File: config.mk
export PLATFORM = ihp-sg13g2
export DESIGN_NAME = jacaranda_int_ctrl
export DESIGN_NICKNAME = d
export VERILOG_FILES = /design/src/rtl/jacaranda_int_ctrl.sv
export SDC_FILE = /design/constraint.sdc
export NUM_CORES = 1
export LEC_CHECK = 0
export ABC_CLOCK_PERIOD_IN_PS = 3900
export BUFFER_PORTS_ARGS = -buffer_cell sg13g2_buf_4
export CORE_UTILIZATION = 50
export CTS_CLUSTER_DIAMETER = 80
export DETAILED_ROUTE_END_ITERATION = 10
export GPL_TIMING_DRIVEN = 0
export PLACE_DENSITY = 0.75
export RECOVER_POWER = 25
export SLEW_MARGIN = 20
export SYNTH_ARGS = -nofsm -noshare
export SYNTH_HDL_FRONTEND = slang
export SYNTH_SLANG_ARGS = --single-unit
File: constraint.sdc
create_clock -name clock -period 3.9 [get_ports clock]
set_input_delay 1.17 -clock clock [delete_from_list [all_inputs] [get_ports clock]]
set_output_delay 1.17 -clock clock [all_outputs]
set_load 0.05 [all_outputs]
File: src/rtl/jacaranda_int_ctrl.sv
// jacaranda_int_ctrl - priority interrupt controller for the jacaranda-8.
//
// Collects up to eight rising-edge interrupt sources and shares the CPU's
// single interrupt request line between them. Source 0 has the highest
// priority. There is no nesting: one source is in flight from request until
// software writes end-of-interrupt. Edges arriving meanwhile accumulate in PEND.
//
// Register map (BASE_ADDR + offset):
//   +0 PEND  : pending bits, write-1-to-clear
//   +1 MASK  : enable bits, 1 = enabled
//   +2 STAT  : {in_service, requesting, 3'b0, id[2:0]}; any write is EOI
//   +3 VBASE : vector base; int_vec = VBASE + 4*id (8-bit wrap-around)
// Bits at or above NSRC read as 0 and ignore writes.
//
// Configuration macro: INTC_SYNC_EN
//   defined   - each src bit passes through a 2-flop synchronizer before edge
//               detection (asynchronous pads); adds 2 cycles of latency.
//   undefined - src feeds edge detection directly and must be synchronous.
//
// Ports:
//   clock    in  : system clock, rising edge
//   reset    in  : synchronous, active-high
//   src      in  : NSRC interrupt sources, rising-edge sensitive
//   addr     in  : data-bus address
//   w_data   in  : write data
//   w_en     in  : write strobe
//   r_data   out : combinational read data, 0 when the address is not ours
//   r_hit    out : combinational, high when addr is in BASE..BASE+3
//   int_ack  in  : one-cycle pulse when the CPU vectors to int_vec
//   int_req  out : registered interrupt request
//   int_vec  out : registered handler address, valid while int_req is high

module jacaranda_int_ctrl #(
    parameter int          NSRC      = 4,
    parameter logic [7:0]  BASE_ADDR = 8'd244
) (
    input  logic            clock,
    input  logic            reset,
    input  logic [NSRC-1:0] src,
    input  logic [7:0]      addr,
    input  logic [7:0]      w_data,
    input  logic            w_en,
    output logic [7:0]      r_data,
    output logic            r_hit,
    input  logic            int_ack,
    output logic            int_req,
    output logic [7:0]      int_vec
);

    // Bits that correspond to implemented sources.
    localparam logic [7:0] SRC_VALID = 8'((16'd1 << NSRC) - 16'd1);

    typedef enum logic [1:0] {
        ST_IDLE    = 2'd0,
        ST_REQ     = 2'd1,
        ST_SERVICE = 2'd2
    } state_t;

    state_t      state_r;
    logic [7:0]  pend_r;
    logic [7:0]  mask_r;
    logic [7:0]  vbase_r;
    logic [2:0]  id_r;
    logic [7:0]  src_q_r;

    logic [7:0]  src_ext_s;
    logic [7:0]  src_s;
    logic [7:0]  rise_s;
    logic [7:0]  offset_s;
    logic        hit_s;
    logic        wr_pend_s;
    logic        wr_mask_s;
    logic        wr_eoi_s;
    logic        wr_vbase_s;
    logic        ack_fire_s;
    logic [7:0]  clr_s;
    logic [7:0]  arb_s;
    logic [2:0]  arb_id_s;
    logic [7:0]  rd_s;

    // Index of the lowest set bit (highest priority); 0 when none are set.
    function automatic logic [2:0] lowest_idx(input logic [7:0] v);
        logic [2:0] r;
        r = 3'd0;
        for (int i = 7; i >= 0; i--) begin
            if (v[i]) begin
                r = 3'(i);
            end else begin
                r = r;
            end
        end
        return r;
    endfunction

    // Zero-extend the source vector to the 8-bit register width.
    always_comb begin
        src_ext_s = 8'h00;
        for (int i = 0; i < NSRC; i++) begin
            src_ext_s[i] = src[i];
        end
    end

`ifdef INTC_SYNC_EN
    logic [7:0] sync1_r;
    logic [7:0] sync2_r;

    // Two-flop synchronizer for asynchronous source pads.
    always_ff @(posedge clock) begin
        if (reset) begin
            sync1_r <= 8'h00;
            sync2_r <= 8'h00;
        end else begin
            sync1_r <= src_ext_s;
            sync2_r <= sync1_r;
        end
    end

    assign src_s = sync2_r;
`else
    assign src_s = src_ext_s;
`endif

    // Address decode; BASE_ADDR <= 252 keeps BASE+3 inside the 8-bit space.
    always_comb begin
        offset_s   = addr - BASE_ADDR;
        hit_s      = (addr >= BASE_ADDR) && (offset_s < 8'd4);
        wr_pend_s  = w_en && hit_s && (offset_s[1:0] == 2'd0);
        wr_mask_s  = w_en && hit_s && (offset_s[1:0] == 2'd1);
        wr_eoi_s   = w_en && hit_s && (offset_s[1:0] == 2'd2);
        wr_vbase_s = w_en && hit_s && (offset_s[1:0] == 2'd3);
    end

    // Edge detect, clear sources and arbitration inputs.
    always_comb begin
        rise_s     = src_s & ~src_q_r & SRC_VALID;
        ack_fire_s = (state_r == ST_REQ) && int_ack;
        clr_s      = 8'h00;
        if (wr_pend_s) begin
            clr_s = clr_s | w_data;
        end else begin
            clr_s = clr_s;
        end
        if (ack_fire_s) begin
            clr_s = clr_s | (8'h01 << id_r);
        end else begin
            clr_s = clr_s;
        end
        arb_s    = pend_r & mask_r;
        arb_id_s = lowest_idx(arb_s);
    end

    // Combinational register read mux.
    always_comb begin
        rd_s = 8'h00;
        if (hit_s) begin
            case (offset_s[1:0])
                2'd0:    rd_s = pend_r;
                2'd1:    rd_s = mask_r;
                2'd2:    rd_s = {(state_r == ST_SERVICE), (state_r == ST_REQ), 3'b000, id_r};
                2'd3:    rd_s = vbase_r;
                default: rd_s = 8'h00;
            endcase
        end else begin
            rd_s = 8'h00;
        end
    end

    assign r_data = rd_s;
    assign r_hit  = hit_s;

    // Pending, mask and vector-base registers plus the previous source sample.
    // A new edge is OR-ed in after the clears so that a coincident set wins.
    always_ff @(posedge clock) begin
        if (reset) begin
            pend_r  <= 8'h00;
            mask_r  <= 8'h00;
            vbase_r <= 8'h00;
            src_q_r <= 8'h00;
        end else begin
            src_q_r <= src_s;
            pend_r  <= ((pend_r & ~clr_s) | rise_s) & SRC_VALID;
            if (wr_mask_s) begin
                mask_r <= w_data & SRC_VALID;
            end
            if (wr_vbase_s) begin
                vbase_r <= w_data;
            end
        end
    end

    // Request/service state machine with registered int_req and int_vec.
    // The id is latched on REQ entry and never re-arbitrated before the ack.
    always_ff @(posedge clock) begin
        if (reset) begin
            state_r <= ST_IDLE;
            id_r    <= 3'd0;
            int_req <= 1'b0;
            int_vec <= 8'h00;
        end else begin
            case (state_r)
                ST_IDLE: begin
                    if (arb_s != 8'h00) begin
                        state_r <= ST_REQ;
                        id_r    <= arb_id_s;
                        int_vec <= vbase_r + {3'b000, arb_id_s, 2'b00};
                        int_req <= 1'b1;
                    end
                end
                ST_REQ: begin
                    if (int_ack) begin
                        state_r <= ST_SERVICE;
                        int_req <= 1'b0;
                    end
                end
                ST_SERVICE: begin
                    if (wr_eoi_s) begin
                        state_r <= ST_IDLE;
                    end
                end
                default: begin
                    state_r <= ST_IDLE;
                    int_req <= 1'b0;
                end
            endcase
        end
    end

endmodule

Word-level counts from Yosys, hierarchy flattened
Index checks and enable logic that the tools add are counted.
{ "word_totals": {"ff_bits": 34, "inputBits": 24, "out_inout_bits": 18, "elab_cells": 61} }
{ "op_classes": {"add_sub_neg": 2, "n_lt_le_gt_ge": 2, "n_eq_ne": 8, "n_shift": 1, "n_mux": 19, "bitwise": 8, "reduce_logical": 13} }
{ "ops": {"columns": ["operator", "count"], "rows": [
  ["case mux 8 bit (4 select lines)", 1],
  ["two-way mux 3 bit", 8],
  ["AND 4 bit", 3],
  ["adder 8 x 5 -> 8 bit", 1],
  [">= comparator 8 bit (second input constant)", 1],
  ["< comparator 8 x 3 -> 1 bit (second input constant)", 1],
  ["two-way mux 4 bit", 2],
  ["two-way mux 8 bit", 1],
  ["inverter 4 bit", 2],
  ["bitwise OR 4 bit", 2],
  ["nonzero test 8 bit", 1],
  ["subtractor 8 bit (second input constant)", 1],
  ["logical AND 1 bit", 7],
  ["== test 2 bit (second input constant)", 3],
  ["two-way mux 2 bit", 3],
  ["inequality test 2 bit (second input constant)", 3],
  ["case mux 2 bit (3 select lines)", 1],
  ["AND reduction 3 bit", 2],
  ["== test 2 x 1 -> 1 bit (second input constant)", 2],
  ["zero test 2 bit", 2],
  ["left shift 1 x 3 -> 4 bit (first input constant)", 1],
  ["case mux 1 bit (3 select lines)", 1],
  ["two-way mux 1 bit", 2],
  ["AND reduction 2 bit", 1],
  ["inverter 1 bit", 1]
]} }

Longest topological paths before layout
Gate-level depths: netlist (run 1).
{ "depth": {"depth_word": 11, "mapped_depth": 7, "depth_no_buf": 5} }

Least setup slack after synthesis (run 1)
Ideal clock, no wire load.
{ "synth_path": {"kind": "input to output", "from": "in addr[4]", "to": "out r_data[4]", "t_arrival_ns": 2.224, "required_ns": 2.730, "path_slack_ns": 0.506, "cell_stages": 5, "n_path_buf": 1, "path_cell_list": "nand2_1 > nor4_2 > buf_2 > nand2_1 > nor3_1"} }
{ "synth_between": {"elab_chain_cells": 4} }
{ "synth_rtl": {"columns": ["element", "line", "source"], "rows": [
  ["start: declaration", "40", "input logic [7:0] addr,"],
  ["subtractor 8 bit", "125", "offset_s = addr - BASE_ADDR;"],
  ["< comparator 8 x 3 -> 1 bit", "126", "hit_s = (addr >= BASE_ADDR) && (offset_s < 8'd4);"],
  ["logical AND 1 bit (*)", "126", null],
  ["via r_hit", "44", "output logic r_hit,"],
  ["two-way mux 8 bit (*)", "155", "if (hit_s) begin"],
  ["end: declaration", "43", "output logic [7:0] r_data,"]
]} }
Mark *: on every way through the listed nets, which the timed path passes. The rest lies on a longest branch.

Final worst setup path (run 1)
{ "layout_path": {"from": "in addr[4]", "to": "out r_data[5]"} }
{ "layout_between": {"elab_chain_cells": 4} }
{ "layout_rtl": {"columns": ["element", "line"], "rows": [
  ["subtractor 8 bit", "125"],
  ["< comparator 8 x 3 -> 1 bit", "126"],
  ["logical AND 1 bit (*)", "126"],
  ["two-way mux 8 bit (*)", "155"]
]} }
Every way passes the cells marked *; elsewhere a longest branch is shown, timed or not.

==> flow_summary.ini, run 1 <==
[timing]
fmax_mhz = 292
setup_slack_ps = 474
whs_ps = 303
slew_violations = 0
finalCritPeriodShare_pct = 87.8
slew_headroom_pct = 89.1
finalSetupTns_ps = 0
skew_ps = 2.61
min_period_ps = 3430
drv_fanout = 0
tightest_slew_ps = 272
rsz0062_at_grt = no
setup_viol_count_final = 0
final-hold-violation-count = 0

[finish]
fill_cells = 329
syn_to_final_growth_pct = 30.1
nNetsFinal = 322
n_antenna_cell = 0
multi_input_area_um2 = 1570
drive_above_1_share_pct = 17.5
ff_latch_area_um2 = 1620

[logic_synthesis]
synth.yosys.warnings = 1
synth_area_per_cell_um2 = 16.0
synthCells = 209
synth.distinct_cells = 27
synth-seq-area-share_pct = 48.2
ys_ff_latch = 33
synth_area_um2 = 3350

[outcome]
outcome = finished, final reports clean

[routing]
drc = 0
ant_nets = 0
viasPerCell = 5.42
drt_iter0_markers = 98
drt_first_pass_iters = 4
avgRoutedWirePerCell_um = 22.4
wl_um = 6800
dr_total_vias = 1642

[clock_network]
hold_buffers = 0
clock_latency_ps = 220
clkTransAtPathRegs_ps = 40
clock_path_buffers = 2
root_buffer = buf_4
cts_buffers = 9
cts_tree = done
clock-sinks = 33
htree_levels = 3
post_cts_resized = 0
postCtsSetupRepairBufs = 0

[grt]
grt_max_degree = 9
grt_pass1_wl_um = 10500
grtUsageTotal_pct = 7.02
antenna_found_initial = 0
grt_overflow = 0
grt_pass1_vias = 1637

[placed_design]
port_buffers = 39
dp_worst_setup_slack_ps = 493
gp_congestion = 0.477
place_hpwl_um = 5470

[hold_path]
min_path_cells = 2
hold_class = reg -> reg
holdPathEnd = pend_r[3]$_SDFF_PP0_
worstHoldStart = src_q_r[3]$_SDFF_PP0_

[worst_setup_path]
cp-end-kind = output pin
crit_fanout = 8
required_ps = 2730
r2r-end = int_vec[2]$_SDFFE_PP0P_
worstPathArrival_ps = 2260
start_kind = primary input
r2r_slack_ps = 2620
worstRegToRegCells = 7
reg2reg_from = pend_r[3]$_SDFF_PP0_
crit_type = in -> out

[floorplanning]
die_w_um = 117
coreArea_um2 = 6480
io_pins = 42
die_h_um = 117
die_area_um2 = 13700
tap_cells = 0
rows = 21
start_util_pct = 51.8

[run]
maxCapViolations = 0

[pwr]
power_density_nw_per_um2 = 156
peakVddDrop_v = 0.00179
leakagePower_uw = 0.156
-- kinds of logic after synthesis --
group | after synthesis | synth area share [%]
and+or+nand+nor | 89 | 23.9
AOI/OAI and AO/OA | 43 | 12.4
DFF | 33 | 48.2
buffers and inverters | 25 | 4.82
muxes | 13 | 8.23
xor gates and xnor gates | 5 | 2.16
other | 1 | 0.216
-- metrics by stage --
step / std cells / total power, µW / utilization [%] / instance area [µm²]
after floorplan: 241 / 489 / - / 3590
after detailed placement: 287 / 508 / 64.9 / 4200
after global placement: 280 / 506 / 64.1 / 4150
after CTS: 303 / 681 / 67.5 / 4370
after global routing: 303 / 699 / 67.4 / 4360
final: 303 / 679 / 67.4 / 4360
-- per-layer routing --
| layer | vias up | wire, µm | track usage [%] |
|---|---|---|---|
| Metal1 | 895 | - | - |
| Metal2 | 718 | 3810 | 18.8 |
| Metal3 | 29 | 2860 | 10.4 |
| Metal4 | 0 | 126 | 0 |
| Metal5 | - | 0 | 0 |
-- critical path, cell delays in order --
cell	delay, ps
buf_4	60
nand2_1	60
nor4_2	160
buf_2	130
buf_1	160
nand2_1	190
nor3_1	150
buf_4	170
-- placed cells by master (no fill, tap or decap) --
cell type   n
a21oi_1    20
nor3_1      9
a21o_1      4
and4_1      2
nor2b_1     7
mux4_1      2
nor4_2      1
tiehi      33
nor2_1      6
a22oi_1     4
buf_4      47
dfrbpq_1   33
nand2_1    28
or2_1       1
and3_1      2
buf_1      14
xor2_1      1
and2_1     11
xnor2_1     4
nand3b_1    4
nand4_1     6
mux2_1     11
inv_1      22
buf_2       4
nand2b_1    8
o21ai_1    14
a21oi_2     1
nand3_1     4
-- sequential cells by signal (all words and copies together) (netlist names) --
signal and flops:
state_r 2, int_vec 8, pend_r 4, int_req 1
vbase_r 8, id_r 2, src_q_r 4, mask_r 4
-- final cells by class --
class                   instances  share of cell area (%)
multi-input cells             150                    35.9
flip-flops and latches         33                    37.0
repair buffers                 46                    14.0
clock buffers                   9                    2.99
clock inverters                 7                   0.873
plain buffers                  10                    1.83
tie cells                      33                    5.49
inverters                      15                    1.87
-- where the power goes --
part	switching [µW]	total [µW]	internal [µW]
clock	85.9	176	89.8
combinational	17.7	35.9	18.1
sequential	3.38	467	463
-- worst max-delay path by stage --
stage / from / endpoint / slack, ps / cells after the start
final: addr[4] / r_data[5] / 470 / 8
after global routing: addr[4] / r_data[5] / 410 / 8
after CTS: addr[4] / r_data[5] / 490 / 8
after detailed placement: addr[4] / r_data[5] / 490 / 8
after global placement: addr[4] / r_data[4] / 660 / 7
after floorplan: addr[4] / r_data[4] / 510 / 5
-- synthesized netlist by cell type, drive strengths merged --
cell type  count  area share (%)
mux2          11             6.0
mux4           2             2.3
nor3           9             2.4
xnor2          4             1.7
nand4          6             1.9
and3           2            0.76
inv           15             2.4
nor2           6             1.3
nand2         28             6.1
dfrbpq        33              48
or2            1            0.27
and4           2            0.87
a22oi          4             1.3
xor2           1            0.43
nor4           1            0.65
nor2b          7             1.9
a21o           4             1.5
nand3b         4             1.5
tiehi          1            0.22
nand2b         8             2.2
buf           10             2.4
o21ai         14             3.8
a21oi         21             5.8
and2          11             3.0
nand3          4             1.1
No activity file was read; power rests on OpenSTA's default activity.
==> inputs of run 2 (changes only) <==
--- a/config.mk
+++ b/config.mk
@@ -8,6 +8,7 @@
 export ABC_CLOCK_PERIOD_IN_PS = 3900
 export BUFFER_PORTS_ARGS = -buffer_cell sg13g2_buf_4
 export CORE_UTILIZATION = 50
+export CTS_BUF_LIST = sg13g2_buf_8
 export CTS_CLUSTER_DIAMETER = 80
 export DETAILED_ROUTE_END_ITERATION = 10
 export GPL_TIMING_DRIVEN = 0
==> run 2 against run 1 <==
Global-route usage rose by 0.067 points. Wire length down 0.22%. Via count rose by 1.6%. Critical path type unchanged.
==> flow_summary.ini, run 2 (same netlist as run 1, synthesis figures left out) <==
[timing]
min_period_ps = 3420
skew_ps = 2.49
drv_fanout = 0
fmax_mhz = 292
finalCritPeriodShare_pct = 87.8
rsz0062_at_grt = no
slew_headroom_pct = 90.2
slew_violations = 0
final-hold-violation-count = 0
tightest_slew_ps = 246
finalSetupTns_ps = 0
setup_viol_count_final = 0

[finish]
drive_above_1_share_pct = 16.5
top_regs = int_vec (8), vbase_r (8)
syn_to_final_growth_pct = 31.9
n_antenna_cell = 0
final_cell_mix = buf_4 (35), dfrbpq_1 (33), tiehi (33)
finalInstanceArea_um2 = 4420
nNetsFinal = 322
final_common_cell = buf_4

[routing]
dr_total_vias = 1668
wl_metal2_um = 3650
drc = 0
wl_metal4_um = 256
viasPerCell = 5.50
drt_first_pass_iters = 4
metal3_length_um = 2860
drt_iter0_markers = 96
avgRoutedWirePerCell_um = 22.4
ant_nets = 0
wl_um = 6780

[floorplanning]
start_util_pct = 51.8
rows = 21
tap_cells = 0
die_area_um2 = 13700
die_h_um = 117
coreArea_um2 = 6480
io_pins = 42
die_w_um = 117

[clock_network]
clock_latency_ps = 170
htree_levels = 3
postCtsSetupRepairBufs = 0
clock_path_buffers = 2
clock-sinks = 33
cts_tree = done
post_cts_resized = 0
hold_buffers = 0
cts_buffers = 9
root_buffer = buf_8
clkTransAtPathRegs_ps = 30

[grt]
grt_pass1_wl_um = 10500
antenna_found_initial = 0
grt_pass1_vias = 1649
grtUsageTotal_pct = 7.09
grt_max_degree = 9
grt_overflow = 0

[pwr]
p_comb_share_pct = 4.6
peakVddDrop_v = 0.00175
power.switching_uw = 121
p_sw_share_pct = 15.5
seqPwrFrac_pct = 60.2
power_density_nw_per_um2 = 176
leakagePower_uw = 0.155
internal_power_uw = 658
clkPwrFrac_pct = 35.2

[worst_setup_path]
cp-end-kind = output pin
worstPathArrival_ps = 2250
crit_fanout = 8
required_ps = 2730
crit_type = in -> out
start_kind = primary input

[placed_design]
port_buffers = 39
place_hpwl_um = 5470
dpl_cell_area_um2 = 4200
gp_congestion = 0.477

[hold_path]
hold_class = reg -> reg

[outcome]
outcome = finished, final reports clean

[run]
maxCapViolations = 0
run 2: cell types whose count changed in the layout (fill, tap and decap cells not counted):
cell and delta:
buf_1 +3, buf_4 -12, buf_8 +9
run 2: worst max-delay path, cell delays in order:
cell	delay (ps)
buf_4	60
nand2_1	60
nor4_2	160
buf_2	130
buf_1	160
nand2_1	190
nor3_1	150
buf_4	170
run 2: stage by stage:
stage	cells	hold WS, ps	worst slack (ps)	util (%)	power [µW]
floorplan	241	283	506	-	489
global placement	280	290	660	64.1	506
detailed placement	287	294	493	64.9	508
CTS	303	301	490	68.7	783
global route	303	326	404	68.3	801
finish	303	298	476	68.3	779
run 2: metal layers:
metal / track usage, % / share of wire [%] / vias up
Metal5: 0 / 0.16 / -
Metal4: 0 / 3.8 / 2
Metal3: 10.6 / 42 / 43
Metal2: 18.9 / 54 / 730
Metal1: - / - / 893
run 2: path summary, 6_finish.rpt:
kind	startpoint	to	slack [ps]	cells past startpoint
max	addr[4]	r_data[5]	480	8
min	int_vec[1]$_SDFFE_PP0P_	int_vec[1]$_SDFFE_PP0P_	300	2
max reg2reg	pend_r[3]$_SDFF_PP0_	int_vec[2]$_SDFFE_PP0P_	2640	7
min reg2reg	int_vec[1]$_SDFFE_PP0P_	int_vec[1]$_SDFFE_PP0P_	300	2
run 2: power groups by stage:
stage	logic, µW	registers, µW	clock network (µW)
after floorplan	17.7	471	0
after global placement	33.9	472	0
after detailed placement	35.8	472	0
after CTS	35.8	468	279
after global routing	39.7	469	293
final	36.0	468	274
run 2: layout make-up:
| type | instances | area [µm²] |
|---|---|---|
| fillers | 320 | 2050 |
| repair buffers | 46 | 588 |
| clock inverters | 7 | 38.1 |
| flip-flops and latches | 33 | 1620 |
| inverters | 15 | 81.6 |
| plain buffers | 10 | 79.8 |
| clock buffers | 9 | 212 |
| tie cells | 33 | 240 |
| multi-input cells | 150 | 1570 |
==> inputs of run 3 (changes only) <==
--- a/config.mk
+++ b/config.mk
@@ -5,13 +5,12 @@
 export SDC_FILE = /design/constraint.sdc
 export NUM_CORES = 1
 export LEC_CHECK = 0
-export ABC_CLOCK_PERIOD_IN_PS = 3900
+export ABC_CLOCK_PERIOD_IN_PS = 4100
 export BUFFER_PORTS_ARGS = -buffer_cell sg13g2_buf_4
 export CORE_UTILIZATION = 50
 export CTS_BUF_LIST = sg13g2_buf_8
 export CTS_CLUSTER_DIAMETER = 80
 export DETAILED_ROUTE_END_ITERATION = 10
-export GPL_TIMING_DRIVEN = 0
 export PLACE_DENSITY = 0.75
 export RECOVER_POWER = 25
 export SLEW_MARGIN = 20
==> constraint.sdc (replaced) <==
create_clock -name clock -period 4.1 [get_ports clock]
set_input_delay 1.23 -clock clock [delete_from_list [all_inputs] [get_ports clock]]
set_output_delay 1.23 -clock clock [all_outputs]
set_load 0.05 [all_outputs]
==> run 3 against run 2 <==
Core utilization shrank 0.34 points. Via count shrank 4.3%. Critical path depth shrank 2. Clock power shrank 5%. Sequential cell count is the same. Largest cell class unchanged. Die area is the same. Wire length shrank 7.5%.
==> flow_summary.ini, run 3 (same netlist as run 1, synthesis figures left out) <==
[finish]
multi_input_area_um2 = 1570
final_common_cell = buf_4
ff_latch_area_um2 = 1620
n_antenna_cell = 0
fill_cells = 354
syn_to_final_growth_pct = 31.3
nNetsFinal = 315
final_core_util_pct = 68.0
drive_above_1_share_pct = 15.9
final_cell_mix = buf_4 (36), dfrbpq_1 (33), tiehi (33)
top_regs = int_vec (8), vbase_r (8)

[grt]
grt_pass1_vias = 1581
grtUsageTotal_pct = 6.68
grt_overflow = 0
grt_pass1_wl_um = 9990
antenna_found_initial = 0
grt_max_degree = 9

[routing]
dr_total_vias = 1597
wl_metal4_um = 182
avgRoutedWirePerCell_um = 21.2
drt_iter0_markers = 61
wl_metal2_um = 3380
ant_nets = 0
drc = 0
wl_um = 6270
drt_first_pass_iters = 4
viasPerCell = 5.40
metal3_length_um = 2710
top_layer = Metal4

[clock_network]
clkTransAtPathRegs_ps = 20
cts_tree = done
postCtsSetupRepairBufs = 0
hold_buffers = 0
root_buffer = buf_8
clock_latency_ps = 170
htree_levels = 3
cts_buffers = 9
clock-sinks = 33
clock_path_buffers = 2
post_cts_resized = 0

[timing]
whs_ps = 304
setup_viol_count_final = 0
tightest_slew_ps = 350
final-hold-violation-count = 0
rsz0062_at_grt = no
slew_headroom_pct = 86.0
setup_slack_ps = 810
fmax_mhz = 304
finalSetupTns_ps = 0
drv_fanout = 0
min_period_ps = 3290
slew_violations = 0
skew_ps = 2.94
finalCritPeriodShare_pct = 80.2

[floorplanning]
rows = 21
die_w_um = 117
coreArea_um2 = 6480
tap_cells = 0
die_h_um = 117
die_area_um2 = 13700
io_pins = 42
start_util_pct = 51.8

[worst_setup_path]
required_ps = 2870
crit_fanout = 8
crit_type = in -> out
cp-end-kind = output pin
r2r_slack_ps = 2870
start_kind = primary input
worstPathArrival_ps = 2060

[placed_design]
port_buffers = 41
gp_congestion = 0.488
dp_worst_setup_slack_ps = 802
place_hpwl_um = 5050

[outcome]
outcome = finished, final reports clean

[pwr]
power_density_nw_per_um2 = 168
peakVddDrop_v = 0.00143
leakagePower_uw = 0.148

[hold_path]
hold_class = reg -> reg

[run]
maxCapViolations = 0
-- run 3: per-layer routing --
metal	vias to the layer above	GRT usage [%]
Metal2	686	17.6
Metal3	31	10.1
Metal4	0	0
Metal1	880	-
Metal5	-	0
-- run 3: critical path, cell delays in order --
cell	delay, ps
buf_4	60
nand2_1	60
nor4_2	210
buf_1	210
nor2b_1	150
buf_4	140
-- run 3: final cells by class --
type                            instances  area share [%]
Clock inverter                          7           0.866
Inverter                               15            1.85
Multi-Input combinational cell        150            35.6
Timing Repair Buffer                   49            14.7
Sequential cell                        33            36.7
Clock buffer                            9            4.82
Tie cell                               33            5.44
-- run 3: report_power, final --
group          switching, µW  internal, µW  total [µW]
clock                   95.4           166         261
sequential              3.47           442         446
combinational           16.0          17.1        33.2
-- run 3: path summary, 6_finish.rpt --
kind / cells after the start / to / startpoint
max: 6 / r_data[3] / addr[4]
min: 2 / pend_r[1]$_SDFF_PP0_ / src_q_r[1]$_SDFF_PP0_
max reg2reg: 5 / int_vec[4]$_SDFFE_PP0P_ / pend_r[2]$_SDFF_PP0_
min reg2reg: 2 / pend_r[1]$_SDFF_PP0_ / src_q_r[1]$_SDFF_PP0_
-- run 3: metrics by stage --
step	instances	total power [µW]	cell area (µm²)
6_report	296	740	4400
5_1_grt	296	762	4400
4_1_cts	296	744	4410
3_5_place_dp	280	483	4160
3_3_place_gp	280	482	4160
2_1_floorplan	241	465	3590
